<file path="src/rtl/knight_pkg.sv">
`default_nettype none
// ============================================================================
// Module   : knight_pkg
// Brief    : Shared constants, state encoding and command packing helper for
//            the knight's-tour command sequencer.
// Revision : 1.0 - initial release
// ============================================================================
package knight_pkg;

    // Moves per tour on a 5x5 board
    localparam int C_NUM_MOVES = 24;

    // cmd_proc opcodes
    localparam logic [3:0] C_OP_MOVE     = 4'h4;
    localparam logic [3:0] C_OP_MOVE_FAN = 4'h5;

    // cmd_proc headings
    localparam logic [7:0] C_HDG_N = 8'h00;
    localparam logic [7:0] C_HDG_W = 8'h3F;
    localparam logic [7:0] C_HDG_S = 8'h7F;
    localparam logic [7:0] C_HDG_E = 8'hBF;

    // Response bytes
    localparam logic [7:0] C_RESP_BUSY = 8'h5A;
    localparam logic [7:0] C_RESP_DONE = 8'hA5;

    // Sequencer states
    typedef enum logic [2:0] {
        ST_IDLE   = 3'd0,
        ST_VERT   = 3'd1,
        ST_WAIT_V = 3'd2,
        ST_HORZ   = 3'd3,
        ST_WAIT_H = 3'd4
    } tour_state_e;

    // Pack a cmd_proc command word {opcode, heading, squares}
    function automatic logic [15:0] mk_cmd(input logic [3:0] op,
                                           input logic [7:0] hdg,
                                           input logic [3:0] sq);
        return {op, hdg, sq};
    endfunction

endpackage
`default_nettype wire

</file>
<file path="src/rtl/knight_move_lut.sv">
`default_nettype none
// ============================================================================
// Module   : knight_move_lut
// Brief    : Decodes a one-hot knight move into its vertical and horizontal
//            cmd_proc legs. Non-one-hot inputs flag illegal and yield
//            zero-square northward legs.
// Revision : 1.0 - initial release
// ============================================================================
module knight_move_lut
    import knight_pkg::*;
(
    input  logic [7:0]  move,
    output logic [15:0] vert_cmd,
    output logic [15:0] horz_cmd,
    output logic        illegal
);

    // One-hot move to leg decode; bit n encodes a fixed (dx,dy) offset
    always_comb begin
        vert_cmd = mk_cmd(C_OP_MOVE,     C_HDG_N, 4'd0);
        horz_cmd = mk_cmd(C_OP_MOVE_FAN, C_HDG_N, 4'd0);
        illegal  = 1'b0;
        case (move)
            8'h01: begin // (+1,+2)
                vert_cmd = mk_cmd(C_OP_MOVE,     C_HDG_N, 4'd2);
                horz_cmd = mk_cmd(C_OP_MOVE_FAN, C_HDG_E, 4'd1);
            end
            8'h02: begin // (-1,+2)
                vert_cmd = mk_cmd(C_OP_MOVE,     C_HDG_N, 4'd2);
                horz_cmd = mk_cmd(C_OP_MOVE_FAN, C_HDG_W, 4'd1);
            end
            8'h04: begin // (-2,+1)
                vert_cmd = mk_cmd(C_OP_MOVE,     C_HDG_N, 4'd1);
                horz_cmd = mk_cmd(C_OP_MOVE_FAN, C_HDG_W, 4'd2);
            end
            8'h08: begin // (-2,-1)
                vert_cmd = mk_cmd(C_OP_MOVE,     C_HDG_S, 4'd1);
                horz_cmd = mk_cmd(C_OP_MOVE_FAN, C_HDG_W, 4'd2);
            end
            8'h10: begin // (-1,-2)
                vert_cmd = mk_cmd(C_OP_MOVE,     C_HDG_S, 4'd2);
                horz_cmd = mk_cmd(C_OP_MOVE_FAN, C_HDG_W, 4'd1);
            end
            8'h20: begin // (+1,-2)
                vert_cmd = mk_cmd(C_OP_MOVE,     C_HDG_S, 4'd2);
                horz_cmd = mk_cmd(C_OP_MOVE_FAN, C_HDG_E, 4'd1);
            end
            8'h40: begin // (+2,-1)
                vert_cmd = mk_cmd(C_OP_MOVE,     C_HDG_S, 4'd1);
                horz_cmd = mk_cmd(C_OP_MOVE_FAN, C_HDG_E, 4'd2);
            end
            8'h80: begin // (+2,+1)
                vert_cmd = mk_cmd(C_OP_MOVE,     C_HDG_N, 4'd1);
                horz_cmd = mk_cmd(C_OP_MOVE_FAN, C_HDG_E, 4'd2);
            end
            default: illegal = 1'b1;
        endcase
    end

endmodule
`default_nettype wire

</file>
<file path="src/rtl/tour_cmd_seq.sv">
`default_nettype none
// ============================================================================
// Module   : tour_cmd_seq
// Brief    : Sequences a solved knight's tour into cmd_proc commands (vertical
//            leg, then horizontal leg with fanfare per move) and passes UART
//            commands straight through outside a tour.
//            Optional macro TOUR_MOVE_CHECK_EN adds a sticky mv_err output and
//            aborts the tour on a non-one-hot move.
// Revision : 1.0 - initial release
// ============================================================================
module tour_cmd_seq
    import knight_pkg::*;
#(
    parameter  int NUM_MOVES = C_NUM_MOVES,
    localparam int IW        = $clog2(NUM_MOVES)
)(
    input  logic          clk,
    input  logic          rst,
    input  logic          start_tour,
    input  logic [7:0]    move,
    output logic [IW-1:0] mv_indx,
    input  logic [15:0]   cmd_UART,
    input  logic          cmd_rdy_UART,
    input  logic          clr_cmd_rdy,
    input  logic          send_resp,
`ifdef TOUR_MOVE_CHECK_EN
    output logic          mv_err,
`endif
    output logic [15:0]   cmd,
    output logic          cmd_rdy,
    output logic [7:0]    resp
);

    localparam logic [2:0] S_IDLE   = ST_IDLE;
    localparam logic [2:0] S_VERT   = ST_VERT;
    localparam logic [2:0] S_WAIT_V = ST_WAIT_V;
    localparam logic [2:0] S_HORZ   = ST_HORZ;
    localparam logic [2:0] S_WAIT_H = ST_WAIT_H;

    localparam logic [IW-1:0] C_LAST = IW'(NUM_MOVES - 1);

    logic [2:0]    r_state;
    logic [IW-1:0] r_mv_indx;
    logic [15:0]   w_vert_cmd;
    logic [15:0]   w_horz_cmd;
    logic          w_illegal;
    logic          w_last;

    knight_move_lut u_lut (
        .move     (move),
        .vert_cmd (w_vert_cmd),
        .horz_cmd (w_horz_cmd),
        .illegal  (w_illegal)
    );

    assign w_last  = (r_mv_indx == C_LAST);
    assign mv_indx = r_mv_indx;

`ifdef TOUR_MOVE_CHECK_EN
    logic r_mv_err;
    assign mv_err = r_mv_err;

    // Sticky illegal-move flag, set when VERT sees a non-one-hot move
    always_ff @(posedge clk) begin
        if (rst)
            r_mv_err <= 1'b0;
        else if (r_state == S_VERT && w_illegal)
            r_mv_err <= 1'b1;
    end
`else
    // Illegal moves fall through to zero-square legs; flag is not needed
    logic w_unused_illegal;
    assign w_unused_illegal = w_illegal;
`endif

    // Tour FSM and move index counter
    always_ff @(posedge clk) begin
        if (rst) begin
            r_state   <= S_IDLE;
            r_mv_indx <= '0;
        end else begin
            case (r_state)
                S_IDLE: begin
                    if (start_tour) begin
                        r_state   <= S_VERT;
                        r_mv_indx <= '0;
                    end
                end
                S_VERT: begin
`ifdef TOUR_MOVE_CHECK_EN
                    if (w_illegal) begin
                        r_state   <= S_IDLE;
                        r_mv_indx <= '0;
                    end else if (clr_cmd_rdy)
                        r_state <= S_WAIT_V;
`else
                    if (clr_cmd_rdy)
                        r_state <= S_WAIT_V;
`endif
                end
                S_WAIT_V: begin
                    if (send_resp)
                        r_state <= S_HORZ;
                end
                S_HORZ: begin
                    if (clr_cmd_rdy)
                        r_state <= S_WAIT_H;
                end
                S_WAIT_H: begin
                    if (send_resp) begin
                        if (w_last) begin
                            r_state   <= S_IDLE;
                            r_mv_indx <= '0;
                        end else begin
                            r_state   <= S_VERT;
                            r_mv_indx <= r_mv_indx + 1'b1;
                        end
                    end
                end
                default: r_state <= S_IDLE;
            endcase
        end
    end

    // Output muxing: UART pass-through in IDLE, tour legs otherwise
    always_comb begin
        cmd     = w_vert_cmd;
        cmd_rdy = 1'b0;
        resp    = C_RESP_BUSY;
        case (r_state)
            S_IDLE: begin
                cmd     = cmd_UART;
                cmd_rdy = cmd_rdy_UART;
                resp    = C_RESP_DONE;
            end
            S_VERT: begin
                cmd = w_vert_cmd;
`ifdef TOUR_MOVE_CHECK_EN
                cmd_rdy = ~w_illegal;
`else
                cmd_rdy = 1'b1;
`endif
            end
            S_WAIT_V: cmd = w_vert_cmd;
            S_HORZ: begin
                cmd     = w_horz_cmd;
                cmd_rdy = 1'b1;
            end
            S_WAIT_H: begin
                cmd  = w_horz_cmd;
                resp = w_last ? C_RESP_DONE : C_RESP_BUSY;
            end
            default: begin
                cmd     = cmd_UART;
                cmd_rdy = cmd_rdy_UART;
                resp    = C_RESP_DONE;
            end
        endcase
    end

endmodule
`default_nettype wire

</file>
<file path="config.mk">
export PLATFORM = ihp-sg13g2
export DESIGN_NAME = tour_cmd_seq
export DESIGN_NICKNAME = d
export VERILOG_FILES = /design/src/rtl/knight_pkg.sv /design/src/rtl/knight_move_lut.sv /design/src/rtl/tour_cmd_seq.sv
export SDC_FILE = /design/constraint.sdc
export NUM_CORES = 1
export LEC_CHECK = 0
export BUFFER_PORTS_ARGS = -buffer_cell sg13g2_buf_2
export CAP_MARGIN = 0
export CORE_MARGIN = 20
export CORE_UTILIZATION = 34
export CTS_CLUSTER_DIAMETER = 100
export CTS_CLUSTER_SIZE = 8
export DETAILED_ROUTE_END_ITERATION = 10
export MAX_ROUTING_LAYER = Metal4
export PLACE_DENSITY_LB_ADDON = 0.25
export SYNTH_ARGS = -nofsm -noshare
export SYNTH_HDL_FRONTEND = slang
export SYNTH_SLANG_ARGS = --single-unit
</file>
<file path="constraint.sdc">
create_clock -name clk -period 3.1 [get_ports clk]
set_clock_uncertainty 0.05 [all_clocks]
set_input_delay 0.465 -clock clk [delete_from_list [all_inputs] [get_ports clk]]
set_output_delay 0.465 -clock clk [all_outputs]
set_load 0.01 [all_outputs]
</file>
==> impl_results.md, run 1 <==
* Status: finished clean
* Setup violations, final at 0
* CP Capture Type: output pin
* Clock Tree Root: buf_2
* Hold Path Origin: mv_indx[3]
* Fin. Hold Viols at 0
* Setup bufs post-CTS at 0
* Synthesized instance count at 131
* Initial core utilization at 0.363
* # DRC at 0
* Worst Hold Class: flip-flop to flip-flop
* CTS tree: done
* Max-Cap Viols at 0
* Sequential area share after synthesis at 0.248
* PD cells at between 100 and 150 mW/mm2
* Worst Path Required at around 2600 ps
* Yosys top cell by area: dfrbpq_1
* WS Path Type: input pin to output pin
* Antenna violations before repair at 0
* Post_cts resized at 0
* Die area at 0.0117 mm2
* Metal3 routed WL at 2.08 mm
* Worst Reg-to-Reg Cells at 5
* Via count at 1062
* Tapcells at 0
* Top cell type's share of synthesized area at 0.248
* CTS Hold Bufs at 0
* Flop2flop setup slack at 2020 ps
* Leakage at 146 nW
* Total global routing overflow at 0
* Vias in the first global route at 1000
* Power consumption at approximately 300 uW
* Final HPWL DP at 3.77 mm
* Total Wirelength at 4.34 mm
* Total CTS buffers at 3
* Most used standard cell by instance count after synthesis: nand2_1
* Die Wd at 108 um
* Layout area overhead at 33.4%
* Min cycle time layout at 1950 ps
* Synth warn at 1
* Largest net degree at the start of global routing at 9
* Worst skew pair latency at 160 ps
* Reg2Reg Launch Point: r_state[1]
* Synthesized flop and latch total at 8
* FF-to-FF End: mv_indx[3]
* Hold EP: mv_indx[3]
* Slew Limit Headroom at 0.848
* Synth Area per Inst at roughly 12 um2
* Top Layer Used: Metal4
* Worst Hold Depth at 2
* Worst-Margin Slew at between 300 and 400 ps
* Port Buf Inserts at 59
* VDD IR max at 0.00243 V
* Fraction of layout cells with a size suffix above 1 at 0.352
* Row count at 17
* CTS Buffer Depth at 2
* Htree depth at 1
* Via density at 5.50
* Crit path launch type: input pin
* Sum of routed wire segments on Metal2 at roughly 2.2 mm
* GRT Total Usage at 0.0687
* Post-DRT Antenna Nets at 0
* Ant diodes at 0
* Worst hold margin at 295 ps
* # nets final at 225
* Number of I/O pins at 60
* CTS clk-pin slew, worst paths at 50 ps
* TNS Setup at 0 ps
* CP Data Arrival Time at 1440 ps
* Synth cell count leaders: nand2_1, nand3_1, inv_1, nor2_1, dfrbpq_1
* Clk sinks at 8
* Unique cell type count in the Yosys netlist at 30
* RD Place Congestion at 0.777
* CP max FO at 6
* F_max at 512 MHz
* Metal4 wire len at 97 um
* Max-slew violations at 0
* Top post-synthesis cells by area: dfrbpq_1, nand2_1, xor2_1
* Starting DRT DRC Count at 48
* Routed len/inst at 22.5 um
* First-pass GRT wire length at 6.45 mm
* RSZ-0062 raised after global routing: no
* Max-fanout violation count at 0
* Post-Syn Area at ~0.0016 mm2
* TritonRoute pass-1 iters at 4
* Core Footprint at 0.00435 mm2
* Ys flop type: dfrbpq_1
* Die height at 108 um
* Period utilisation layout at 0.631
[metal layers]
layer / global-route usage / vias to the layer above
Metal1: - / 558
Metal2: 0.123 / 475
Metal3: 0.0798 / 29
Metal4: 0 / 0
Metal5: - / -
[registers in the layout, indices dropped and copies added (netlist names)]
signal / cells
r_state: 3
mv_indx: 5
[stage by stage]
stage	std cells	util	instance area (um2)	setup WS, ps
2_1_floorplan	138	-	1630	1450
3_3_place_gp	190	0.479	2080	1200
3_5_place_dp	190	0.479	2080	1170
4_1_cts	193	0.485	2110	1170
5_1_grt	193	0.485	2110	1030
6_report	193	0.485	2110	1150
[kinds of logic after synthesis]
group / share of synthesized area
simple gates: 0.403
compound gates: 0.140
buf+inv: 0.0988
xor+xnor: 0.0827
flops: 0.248
mux: 0.0230
other cells: 0.00459
[report_power, final]
part | internal, mW | switching, mW
Sequential | 0.143 | 0.00352
Combinational | 0.0533 | 0.0626
Clock | 0.0192 | 0.0235
Total | 0.215 | 0.0896
[layout make-up]
class | instances | area (um2)
inverter | 9 | 49.0
sequential | 8 | 392
timing repair buffer | 62 | 557
fill | 293 | 2240
clock buffer | 3 | 27.2
tie | 8 | 58.1
multi-input combinational | 103 | 1030
[how the worst max path moves through the flow]
stage,startpoint,to,slack (ps)
after floorplan,move[5],cmd[9],1450
after CTS,move[5],cmd[7],1170
final,move[5],cmd[8],1150
after global routing,move[5],cmd[8],1030
after global placement,move[5],cmd[6],1200
after detailed placement,move[5],cmd[7],1170
[worst max-delay path, cell delays in order]
cell,delay [ps]
buf_2,80
xor2_1,110
nand3_1,70
nand3_1,120
a221oi_1,380
nand2_1,110
buf_2,110
[cells in the final DEF, fill, tap and decap left out, drive strengths merged, types with 3 or more instances in the layout]
cell type,netlist,layout
nand3,10,10
a22oi,7,7
nor2,10,10
nand4,4,4
a21oi,3,3
o21ai,7,7
and2,5,5
dfrbpq,8,8
xor2,7,7
tiehi,1,8
buf,10,65
inv,9,9
nand2b,8,8
nand2,24,24
(Power assumes the default switching activity.)
==> run 2, diff against run 1 <==
Clock period 3.1 ns to 1.85 ns, I/O delays scaled along.
==> run 2 against run 1 <==
Effect of this change:
- sequential cell count stayed put
- combinational power is 66% higher
- count of clock-buffer cells in the layout stayed put
- global-route usage is 0.11 points lower
- critical path depth is 1 lower
- final cell count stayed put
- core utilization stayed put
- sequential share of layout area stayed put
- sequential power is 68% higher
- via count is 1.4% lower
- critical path type is now flip-flop to output pin
==> impl_results.md, run 2 (same netlist as run 1, synthesis figures left out) <==
* TritonRoute pass-1 iters at 4 (unchanged)
* Metal4 wire len at 76 um (-22%)
* CTS tree: done
* Top Layer Used: Metal4
* VDD IR max at 0.00194 V (-20%)
* Die height at 108 um (unchanged)
* WS Path Type: flip-flop to output pin
* Setup ws final at 196 ps (-949 ps)
* Number of I/O pins at 60 (unchanged)
* Fin. Hold Viols at 0 (unchanged)
* Clk sinks at 8 (unchanged)
* # nets final at 225 (unchanged)
* Slew Limit Headroom at 0.861 (+0.0130)
* Die Wd at 108 um (unchanged)
* First-pass GRT wire length at 6.51 mm (+0.88%)
* Clock Tree Root: buf_2
* Total CTS buffers at 3 (unchanged)
* Crit path buf inv count at 2 (unchanged)
* Status: finished clean
* Fraction of layout cells with a size suffix above 1 at 0.352 (unchanged)
* Min cycle time layout at 1650 ps
* Max-slew violations at 0 (unchanged)
* Register area at 392 um2 (unchanged)
* Starting DRT DRC Count at 55 (+15%)
* CTS Buffer Depth at 2 (unchanged)
* Commonest non-fill, non-tap cell in the layout: buf_2
* Sum of routed wire segments on Metal2 at 2.11 mm (-2.4%)
* Worst-Margin Slew at 350 ps (-32.6 ps)
* Worst path max stage delay at 320 ps (-60 ps)
* Setup violations, final at 0 (unchanged)
* Most common cell on crit path: nand2_1
* Period utilisation layout at 0.894
* Ant diodes at 0 (unchanged)
* Via count at 1047 (-1.4%)
* Largest net degree at the start of global routing at 9 (unchanged)
* Family with the most delay on the worst path: XOR/XNOR gates
* Row count at 17 (unchanged)
* Metal3 routed WL at 2.09 mm (about the same)
* Vias in the first global route at 1029 (+2.9%)
* PD cells at 239 mW/mm2 (+65%)
* Most frequent cells in the layout: buf_2, nand2_1, nand3_1, inv_1, nor2_1
* Max-Cap Viols at 0 (unchanged)
* TNS Setup at 0 ps (unchanged)
* Routed len/inst at 22.1 um (-1.6%)
* Initial core utilization at 0.363 (unchanged)
* F_max at 604 MHz
* Worst Path Required at 1520 ps (-1060 ps)
* CP Capture Type: output pin
* RSZ-0062 raised after global routing: no
* Fill cells at 278 (-5.1%)
* Max-fanout violation count at 0 (unchanged)
* Post_cts resized at 0 (unchanged)
* GRT Total Usage at 0.0676 (-0.00109)
* # DRC at 0 (unchanged)
* RD Place Congestion at 0.778 (+0.10%)
* CTS Hold Bufs at 0 (unchanged)
* Post-DRT Antenna Nets at 0 (unchanged)
* Setup bufs post-CTS at 0 (unchanged)
* Max reg flops at 5 (unchanged)
* Total Wirelength at 4.27 mm (-1.6%)
* Final HPWL DP at 3.77 mm (about the same)
* Port Buf Inserts at 59 (unchanged)
* CP Data Arrival Time at 1330 ps (-110 ps)
* Htree depth at 1 (unchanged)
* CTS clk-pin slew, worst paths at 50 ps (about the same)
* Critical path's slowest cell: xor2_1
* Worst skew pair latency at 140 ps (-20 ps)
* Leakage at 149 nW (+2.2%)
* Die area at 0.0117 mm2 (unchanged)
* Tapcells at 0 (unchanged)
* Area of the multi-input gates at 0.00103 mm2 (unchanged)
* Layout area overhead at 33.4% (unchanged)
* Crit-path cells: nor2_2 > xor2_1 > buf_1 > nand2_1 > nand2_1 > buf_2
* Antenna violations before repair at 0 (unchanged)
* Total global routing overflow at 0 (unchanged)
* Core Footprint at 0.00435 mm2 (unchanged)
* CP max FO at 8 (+2)
* Crit path launch type: flip-flop
* DP Worst Slack at 304 ps (-864 ps)
* Worst Hold Class: input pin to flip-flop
* Via density at 5.42 (-1.4%)
run 2: power by group:
group	internal, mW	total (mW)	switching [mW]
Sequential	0.239	0.245	0.00597
Clock	0.0320	0.0654	0.0333
Combinational	0.0894	0.193	0.103
Total	0.360	0.503	0.142
run 2: final cells by class:
type | count | share of cell area
clock buffer | 3 | 0.0129
timing repair buffer | 62 | 0.264
inverter | 9 | 0.0232
sequential | 8 | 0.186
tie | 8 | 0.0275
multi-input combinational | 103 | 0.486
run 2: per-layer routing:
| metal | vias to the layer above | GRT usage |
|---|---|---|
| Metal1 | 561 | - |
| Metal2 | 471 | 0.115 |
| Metal3 | 15 | 0.0825 |
| Metal4 | 0 | 0 |
| Metal5 | - | - |
run 2: path summary, 6_finish.rpt:
path / start / to / slack, ps / cells after the start
max: r_state[1] / cmd[7] / 200 / 6
min: rst / r_state[2] / 230 / 2
max reg2reg: r_state[2] / mv_indx[3] / 660 / 6
min reg2reg: mv_indx[3] / mv_indx[3] / 290 / 2
run 2: worst reg2reg max path, delay by kind of cell (launching register included):
kind / cells / stage delay, ps
and+or+nand+nor: 3 / 390
muxes: 1 / 140
AOI/OAI and AO/OA: 1 / 60
DFF: 1 / 240
buffers and inverters: 1 / 180
run 2: metrics by stage:
stage | hold slack (ps) | cell area, um2 | instances | power (mW) | util
2_1_floorplan | 274 | 1630 | 138 | 0.357 | -
3_3_place_gp | 268 | 2080 | 190 | 0.438 | 0.479
3_5_place_dp | 284 | 2080 | 190 | 0.442 | 0.479
4_1_cts | 230 | 2110 | 193 | 0.507 | 0.485
5_1_grt | 233 | 2110 | 193 | 0.530 | 0.485
6_report | 235 | 2110 | 193 | 0.503 | 0.485
==> run 3, diff against run 2 <==
Settings changed: MAX_ROUTING_LAYER Metal4 to unset.
==> run 3 against run 2 <==
Effect of this change:
- count of clock-buffer cells in the layout unchanged
- non-clock buffer count unchanged
- sequential power about the same
- first-iteration DRC count unchanged
- critical endpoint unchanged
- highest routed layer unchanged
==> impl_results.md, run 3 (same netlist as run 1, synthesis figures left out) <==
* CTS tree: done
* Status: finished clean
* Fin. Hold Viols at 0 (unchanged)
* Die height at 108 um (unchanged)
* Clk sinks at 8 (unchanged)
* TritonRoute pass-1 iters at 4 (unchanged)
* Sum of routed wire segments on Metal2 at 2.13 mm (+1.0%)
* Total CTS buffers at 3 (unchanged)
* Fill cells at 278 (unchanged)
* CP max FO at 8 (unchanged)
* Setup violations, final at 0 (unchanged)
* Vias in the first global route at 1021 (-0.78%)
* DP Worst Slack at 304 ps (unchanged)
* GRT Total Usage at 0.0485 (-0.0192)
* Hold Path Origin: rst
* Commonest non-fill, non-tap cell in the layout: buf_2
* Max reg flops at 5 (unchanged)
* CP Capture Type: output pin
* RSZ-0062 raised after global routing: no
* Worst Path Required at 1520 ps (about the same)
* Port Buf Inserts at 59 (unchanged)
* Initial core utilization at 0.363 (unchanged)
* Most frequent cells in the layout: buf_2, nand2_1, nand3_1, inv_1, nor2_1
* Worst Hold Class: input pin to flip-flop
* Core Footprint at 0.00435 mm2 (unchanged)
* Largest net degree at the start of global routing at 9 (unchanged)
* Die Wd at 108 um (unchanged)
* PD cells at 239 mW/mm2 (about the same)
* Min cycle time layout at 1650 ps (-1.58 ps)
* FF-to-FF End: mv_indx[3]
* Starting DRT DRC Count at 55 (unchanged)
* VDD IR max at 0.00194 V (about the same)
* Via count at 1041 (-0.57%)
* Die area at 0.0117 mm2 (unchanged)
* Worst skew pair latency at 140 ps (about the same)
* Register area at 392 um2 (unchanged)
* Area of the multi-input gates at 0.00103 mm2 (unchanged)
* Tapcells at 0 (unchanged)
* # DRC at 0 (unchanged)
* Most common cell on crit path: nand2_1
* Period utilisation layout at 0.893 (about the same)
* Via density at 5.39 (-0.57%)
* Routed len/inst at 22.1 um (+0.12%)
* Critical path's slowest cell: xor2_1
* TNS Setup at 0 ps (unchanged)
* Reg2Reg Launch Point: r_state[2]
* Fraction of layout cells with a size suffix above 1 at 0.352 (unchanged)
* CTS Hold Bufs at 0 (unchanged)
* RD Place Congestion at 0.618 (-21%)
* # nets final at 225 (unchanged)
* Row count at 17 (unchanged)
* Post-DRT Antenna Nets at 0 (unchanged)
* First-pass GRT wire length at 6.52 mm (+0.12%)
* Max-slew violations at 0 (unchanged)
* Leakage at 149 nW (unchanged)
* CTS Buffer Depth at 2 (unchanged)
* Antenna violations before repair at 0 (unchanged)
* Worst Hold Depth at 2 (unchanged)
* Layout area overhead at 33.4% (unchanged)
* Max-Cap Viols at 0 (unchanged)
* Number of I/O pins at 60 (unchanged)
* Crit-path cells: nor2_2 > xor2_1 > buf_1 > nand2_1 > nand2_1 > buf_2
* Worst path max stage delay at 320 ps (about the same)
* Crit path launch type: flip-flop
* Worst hold margin at 235 ps (+0.0790 ps)
* Post_cts resized at 0 (unchanged)
* Max-fanout violation count at 0 (unchanged)
* Power consumption at 503 uW (about the same)
* CTS clk-pin slew, worst paths at 50 ps (about the same)
* Worst Reg-to-Reg Cells at 6 (unchanged)
* Htree depth at 1 (unchanged)
* WS Path Type: flip-flop to output pin
* Flop2flop setup slack at 660 ps (about the same)
* Setup bufs post-CTS at 0 (unchanged)
* Clock Tree Root: buf_2
* Setup ws final at 197 ps (+1.58 ps)
* Metal3 routed WL at 2.08 mm (-0.38%)
* Slew Limit Headroom at 0.859 (-0.00160)
* Total global routing overflow at 0 (unchanged)
* F_max at 605 MHz (about the same)
* Metal4 wire len at 69 um (-9.2%)
* Total Wirelength at 4.27 mm (+0.12%)
* Worst-Margin Slew at 354 ps (+4.01 ps)
* Ant diodes at 0 (unchanged)
* Final HPWL DP at 3.77 mm (unchanged)
* Hold EP: r_state[2]
* CP Data Arrival Time at 1330 ps (about the same)
-- run 3: cell counts in the layout (fill, tap and decap cells not counted) --
No cell type changed its count.
-- run 3: routing by layer --
layer / vias to the layer above / share of wire / track usage
Metal4: 0 / 0.016 / 0
Metal1: 560 / - / -
Metal2: 464 / 0.50 / 0.115
Metal5: - / 0 / 0
Metal3: 17 / 0.49 / 0.0825
-- run 3: area by class of cell --
cell class,count,share of cell area
tie,8,0.0275
clock buffer,3,0.0129
multi-input combinational,103,0.486
inverter,9,0.0232
sequential,8,0.186
timing repair buffer,62,0.264
-- run 3: worst max-delay path by stage --
stage / startpoint / to / cells after the start
finish: r_state[1] / cmd[7] / 6
global route: r_state[1] / cmd[7] / 6
CTS: r_state[1] / cmd[7] / 6
detailed placement: move[5] / cmd[7] / 7
global placement: move[5] / cmd[6] / 7
floorplan: move[5] / cmd[9] / 5
-- run 3: worst max-delay path, delay by kind of cell, from the launching register on --
kind / cells / cell delay (ps)
XOR/XNOR: 1 / 320
buffers and inverters: 2 / 310
flip-flops: 1 / 260
AND/OR/NAND/NOR: 3 / 290
-- run 3: metrics by stage --
stage,std cells,area (um2),utilization
floorplan,138,1630,-
global placement,190,2080,0.479
detailed placement,190,2080,0.479
CTS,193,2110,0.485
global route,193,2110,0.485
finish,193,2110,0.485
-- run 3: where the power goes --
part / switching, mW / internal [mW]
clock network: 0.0333 / 0.0320
registers: 0.00597 / 0.239
logic: 0.103 / 0.0894
total: 0.142 / 0.360
